==> config.mk <==
export PLATFORM = ihp-sg13g2
export DESIGN_NAME = midori_sbox_layer_ti
export DESIGN_NICKNAME = d
export VERILOG_FILES = /design/src/rtl/midori_sbox_layer_ti.sv
export SDC_FILE = /design/constraint.sdc
export NUM_CORES = 1
export LEC_CHECK = 0
export ABC_CLOCK_PERIOD_IN_PS = 18900
export BUFFER_PORTS_ARGS = -buffer_cell sg13g2_buf_4
export CAP_MARGIN = 20
export CORE_MARGIN = 35
export CORE_UTILIZATION = 45
export CTS_CLUSTER_DIAMETER = 80
export DETAILED_ROUTE_END_ITERATION = 8
export GPL_TIMING_DRIVEN = 1
export PLACE_DENSITY = 0.69
export SETUP_SLACK_MARGIN = 0.4
export SYNTH_ARGS = -nofsm -noshare
export SYNTH_HDL_FRONTEND = slang
export SYNTH_SLANG_ARGS = --single-unit
==> constraint.sdc <==
create_clock -name clk -period 18.9 [get_ports clk]
set_input_delay 3.78 -clock clk [delete_from_list [all_inputs] [get_ports clk]]
set_output_delay 3.78 -clock clk [all_outputs]
set_load 0.03 [all_outputs]
==> src/rtl/midori_sbox_layer_ti.sv <==
// midori_sbox_layer_ti
// --------------------------------------------------------------------------
// Three-share threshold implementation of the full 64-bit Midori64 Sb0 layer.
// The shared state is processed NPAR nibbles per cycle, starting from the
// low bits. Each nibble goes through a two-stage shared S-box pipeline with
// one register between the two quadratic stages.
//
// Sb0 is cubic. It is split into two quadratic maps.
//   Stage 1: g = (x1, e0, e1, e2) with
//            e0 = x0x2 ^ x0x3 ^ x2x3
//            e1 = x0 ^ x3 ^ x0x3 ^ x2x3
//            e2 = x0 ^ x2
//   Stage 2: y0 = e0e1 ^ x1 ^ x1e0
//            y1 = e0 ^ e2
//            y2 = 1 ^ e0 ^ e1 ^ e0e1 ^ x1e0
//            y3 = 1 ^ e0 ^ e0e1 ^ x1e1
// Both stages use direct non-complete sharing. Output share i only sees
// input shares i+1 and i+2 (mod 3), so no share is ever recombined.
//
// Parameters:
//   NPAR        number of parallel shared S-boxes; legal values 1, 2, 4, 8, 16
// Ports:
//   clk         rising-edge clock
//   rst         asynchronous active-high reset
//   start       request a layer pass; only sampled while idle
//   state_in1/2/3   three Boolean shares of the input state
//   busy        high while a pass is in progress
//   done        one-cycle pulse when state_out* holds the complete result
//   state_out1/2/3  three shares of the S-box layer output
module midori_sbox_layer_ti #(
    parameter int NPAR = 4
) (
    input  logic        clk,
    input  logic        rst,
    input  logic        start,
    input  logic [63:0] state_in1,
    input  logic [63:0] state_in2,
    input  logic [63:0] state_in3,
    output logic        busy,
    output logic        done,
    output logic [63:0] state_out1,
    output logic [63:0] state_out2,
    output logic [63:0] state_out3
);

    localparam int NCHUNK = 16 / NPAR;
    localparam int W      = 4 * NPAR;
    localparam int CW     = (NCHUNK > 1) ? $clog2(NCHUNK) : 1;
    localparam logic [CW-1:0] LAST = CW'(NCHUNK - 1);

    generate
        if (!(NPAR == 1 || NPAR == 2 || NPAR == 4 || NPAR == 8 || NPAR == 16)) begin : g_bad_npar
            $error("midori_sbox_layer_ti: NPAR must be 1, 2, 4, 8 or 16");
        end
    endgenerate

    typedef enum logic [1:0] {IDLE, FEED, DRAIN} state_t;

    // One output share of a shared AND: built from the (j, k) shares of a and b.
    function automatic logic mul_sh(input logic aj, input logic ak,
                                    input logic bj, input logic bk);
        return (aj & bj) ^ (aj & bk) ^ (ak & bj);
    endfunction

    // Stage-1 share from the two neighbouring input-nibble shares.
    // Result packing: {e2, e1, e0, x1}.
    function automatic logic [3:0] stage1_share(input logic [3:0] xj,
                                                input logic [3:0] xk);
        logic m02, m03, m23;
        logic e0, e1, e2;
        m02 = mul_sh(xj[0], xk[0], xj[2], xk[2]);
        m03 = mul_sh(xj[0], xk[0], xj[3], xk[3]);
        m23 = mul_sh(xj[2], xk[2], xj[3], xk[3]);
        e0  = m02 ^ m03 ^ m23;
        e1  = xj[0] ^ xj[3] ^ m03 ^ m23;
        e2  = xj[0] ^ xj[2];
        return {e2, e1, e0, xj[1]};
    endfunction

    // Stage-2 share from the two neighbouring stage-register shares.
    // The affine constant goes into exactly one share (add_one).
    function automatic logic [3:0] stage2_share(input logic [3:0] gj,
                                                input logic [3:0] gk,
                                                input logic       add_one);
        logic p_e0e1, p_x1e0, p_x1e1;
        logic [3:0] y;
        p_e0e1 = mul_sh(gj[1], gk[1], gj[2], gk[2]);
        p_x1e0 = mul_sh(gj[0], gk[0], gj[1], gk[1]);
        p_x1e1 = mul_sh(gj[0], gk[0], gj[2], gk[2]);
        y[0]   = p_e0e1 ^ gj[0] ^ p_x1e0;
        y[1]   = gj[1] ^ gj[3];
        y[2]   = add_one ^ gj[1] ^ gj[2] ^ p_e0e1 ^ p_x1e0;
        y[3]   = add_one ^ gj[1] ^ p_e0e1 ^ p_x1e1;
        return y;
    endfunction

    state_t        state_q, state_d;
    logic [CW-1:0] cnt;
    logic [CW-1:0] out_idx;
    logic          stg_valid;
    logic [63:0]   in1_q, in2_q, in3_q;
    logic [W-1:0]  stg1, stg2, stg3;
    logic [W-1:0]  chunk1, chunk2, chunk3;
    logic [W-1:0]  s1_res1, s1_res2, s1_res3;
    logic [W-1:0]  s2_res1, s2_res2, s2_res3;
    logic          load_in, feed;

    assign chunk1 = in1_q[cnt*W +: W];
    assign chunk2 = in2_q[cnt*W +: W];
    assign chunk3 = in3_q[cnt*W +: W];

    assign busy = (state_q != IDLE);

    // Both shared stages for all NPAR nibbles of the current chunk.
    always_comb begin
        s1_res1 = '0;
        s1_res2 = '0;
        s1_res3 = '0;
        s2_res1 = '0;
        s2_res2 = '0;
        s2_res3 = '0;
        for (int n = 0; n < NPAR; n++) begin
            s1_res1[4*n +: 4] = stage1_share(chunk2[4*n +: 4], chunk3[4*n +: 4]);
            s1_res2[4*n +: 4] = stage1_share(chunk3[4*n +: 4], chunk1[4*n +: 4]);
            s1_res3[4*n +: 4] = stage1_share(chunk1[4*n +: 4], chunk2[4*n +: 4]);
            s2_res1[4*n +: 4] = stage2_share(stg2[4*n +: 4], stg3[4*n +: 4], 1'b1);
            s2_res2[4*n +: 4] = stage2_share(stg3[4*n +: 4], stg1[4*n +: 4], 1'b0);
            s2_res3[4*n +: 4] = stage2_share(stg1[4*n +: 4], stg2[4*n +: 4], 1'b0);
        end
    end

    // FSM state register.
    always_ff @(posedge clk or posedge rst) begin
        if (rst) begin
            state_q <= IDLE;
        end else begin
            state_q <= state_d;
        end
    end

    // Next-state logic. DRAIN always lasts exactly one cycle: it writes the
    // last chunk, which was loaded on the edge that entered DRAIN.
    always_comb begin
        state_d = state_q;
        load_in = 1'b0;
        feed    = 1'b0;
        case (state_q)
            IDLE: begin
                if (start) begin
                    load_in = 1'b1;
                    state_d = FEED;
                end
            end
            FEED: begin
                feed = 1'b1;
                if (cnt == LAST) begin
                    state_d = DRAIN;
                end
            end
            DRAIN: begin
                state_d = IDLE;
            end
            default: begin
                state_d = IDLE;
            end
        endcase
    end

    // Datapath: input capture, stage register and per-chunk output writes.
    // out_idx trails cnt by one cycle so the write lands in the slice the
    // stage register came from.
    always_ff @(posedge clk or posedge rst) begin
        if (rst) begin
            in1_q      <= '0;
            in2_q      <= '0;
            in3_q      <= '0;
            cnt        <= '0;
            out_idx    <= '0;
            stg_valid  <= 1'b0;
            stg1       <= '0;
            stg2       <= '0;
            stg3       <= '0;
            done       <= 1'b0;
            state_out1 <= '0;
            state_out2 <= '0;
            state_out3 <= '0;
        end else begin
            done      <= (state_q == DRAIN);
            stg_valid <= feed;
            if (load_in) begin
                in1_q <= state_in1;
                in2_q <= state_in2;
                in3_q <= state_in3;
                cnt   <= '0;
            end
            if (feed) begin
                stg1    <= s1_res1;
                stg2    <= s1_res2;
                stg3    <= s1_res3;
                out_idx <= cnt;
                cnt     <= (cnt == LAST) ? '0 : cnt + CW'(1);
            end
            if (stg_valid) begin
                state_out1[out_idx*W +: W] <= s2_res1;
                state_out2[out_idx*W +: W] <= s2_res2;
                state_out3[out_idx*W +: W] <= s2_res3;
            end
        end
    end

endmodule

==> results.md <==
- Worst min path class: reg2reg
- Worst skew pair latency: 320 ps
- Final wirelength: about 94,000 µm
- H-tree depth: 4
- Sequential-to-total area share from yosys stat: 0.5375
- Failing checks: max-fanout violations
- Post-route cell area: 0.04902 mm²
- Largest stage delay on the critical path: 260 ps
- Netlist cell types: 35
- Max FO, Critical Path: 8
- I/O Buffers: 388
- Seq cells post-synth: 440
- Placed cell count: 2,392
- Crit path kind: in2reg
- First-pass GRT wire length: 135,600 µm
- Final HPWL DP: 77,430 µm
- Core box area: just under 0.09 mm²
- Ranking of synthesized cells by area: dfrbpq_1, mux2_1, o21ai_1
- Rel. slew slack: 0.7085
- Via count: roughly 16,000
- CP Capture Type: flop
- Drt initial violations: slightly below 900
- Routability cong.: 0.5810
- Endpoints failing setup: 0
- Maximum number of pins on one net before global-route repair: 17
- Final period utilization: 0.3177
- Initial Util: 0.4563
- Slew Viols, Final: 0
- Outcome: complete, but fails checks
- YS warnings: 1
- GRT Resource Usage Total: 0.08694
- CTS tree: built
- Min cycle time layout: 6004 ps
- Vias in the first global route: roughly 17,000
- Die W: 368.5 µm
- Vias/cell: 6.562
- Cells after Synth: 1,963
- Most frequent CP cell: buf_1
- DRT Pass-1 Iters: 5
- Antenna violation net count after detailed routing: 0
- RSZ-0062 raised after global routing: no
- Final Hold Fails: 0
- Required @ worst endpoint: 19,090 ps
- Fillers: roughly 4,400
- Antenna violations before repair: 0
- Grt ovf: 0
- Cell with the most instances after synthesis: dfrbpq_1
- Slew @ Worst Pin: around 730 ps
- CTS Buf Count: 75
- Die Height: between 300 and 400 µm
- Worst reg2reg setup slack: between 15,000 and 20,000 ps
- ANT cells: 0
- Peak Freq: 166.5 MHz
- DIE AREA: 0.1358 mm²
- Final Skew: 8.689 ps
- Post-DP Area: about 0.045 mm²
- Proportion of layout cells with a drive suffix above 1: 0.1956
- Area growth from synthesis to layout: 22.24%
- Rows: between 70 and 80
- Layout Cells excl Fill: 2,479
- Yosys top cell by area: dfrbpq_1
- Max Cap Viol: 0
- Critical path's slowest cell: buf_1
- Avg WL per Cell: 37.81 µm
- Num ports: 389
- Post-synth top cells: dfrbpq_1, mux2_1, o21ai_1
- Clock sink count: 440
- WP data arrival: 6200 ps
- Clk slew on worst S/H paths: 20 ps
- DRC: 0
- Cell Area, Synth: 0.04011 mm²
- Area fraction of the dominant cell type after synthesis: 0.5375
- Final net count: 2,664
- Postcts setup bufs: 0
- Mean Syn Cell Area: 20.43 µm²
- Max-fanout violation count: 1
- Net Count, Synth: 2,158
- CTS resizes: 0
- Bufs on Longest Clock Path: 3
- Setup TNS: 0 ps
- Tap Cells: 0
- Hold-fix buffers, CTS: 0
- Main synth FF type: dfrbpq_1
- CP cell instances: buf_4, inv_1, or2_1, buf_1, buf_1, buf_1, buf_1, buf_1, buf_1, buf_1, buf_1, buf_1, mux2_1
- CP Launch Type: input pin
- Clk Tree Root Cell: buf_16
-- final cells by class --
type | count | area [µm²] | share of cell area
clock inverter | 4 | 38.10 | 0.0007772
sequential | 440 | 21560 | 0.4397
timing repair buffer | 645 | 7497 | 0.1529
inverter | 42 | 235.9 | 0.004811
multi-input combinational | 1265 | 15930 | 0.3250
clock buffer | 83 | 3765 | 0.07680
-- critical path: cells and delay by family --
family	cells	cell delay (ps)
buf+inv	11	2040
mux	1	220
simple gates	1	150
-- metal layers --
metal   GRT usage  up-vias  wire, µm
Metal2     0.1951     7750     46240
Metal5          0        -         0
Metal4   0.001067        0      1454
Metal1          -     8252         -
Metal3     0.1549      265     46040
-- layout by cell type (no fill, tap or decap), drive strengths merged, types with 11 or more instances in the layout --
cell	count
buf	728
nand3	27
nand2	218
o21ai	254
nor2	48
and2	11
a21oi	60
a21o	15
nand3b	13
xor2	24
mux2	301
a221oi	25
or2	19
nand2b	21
dfrbpq	440
inv	46
mux4	49
xnor2	54
nor3	47
nor2b	33
nor4	11
a22oi	22
-- stage by stage --
step | hold slack, ps | worst slack, ps | util
final | 261.2 | 12900 | 0.5578
after global routing | 277.0 | 12740 | 0.5578
after CTS | 259.0 | 12950 | 0.5578
after detailed placement | 251.9 | 12590 | 0.5145
after global placement | 245.0 | 12690 | 0.5145
after floorplan | 237.9 | 7516 | -
-- kinds of logic after synthesis --
group | Yosys count | share of synthesized area
and+or+nand+nor | 461 | 0.09537
muxes | 350 | 0.1829
buffers and inverters | 258 | 0.06528
DFF | 440 | 0.5375
xor gates and xnor gates | 78 | 0.02823
AOI/OAI and AO/OA | 376 | 0.09078
-- state kept, by name, summed over array words and instances, names as in the netlist --
register	flops
in2_q	64
state_out1	64
stg1	16
state_out2	64
state_out3	64
done	1
out_idx	2
cnt	2
stg2	16
stg_valid	1
in1_q	64
state_q	2
in3_q	64
stg3	16
-- worst paths after layout --
check,endpoint,start,cells after the start
max reg2reg,in1_q[43],state_q[0],12
min in group asynchronous,stg3[7],rst,2
max in group asynchronous,state_out2[33],rst,10
min,done,state_q[0],1
min reg2reg,done,state_q[0],1
max,in1_q[43],start,13
Power is left out: the tool's default activity adds up to more than one toggle a clock period on the data nets, which glitch-free logic cannot reach.
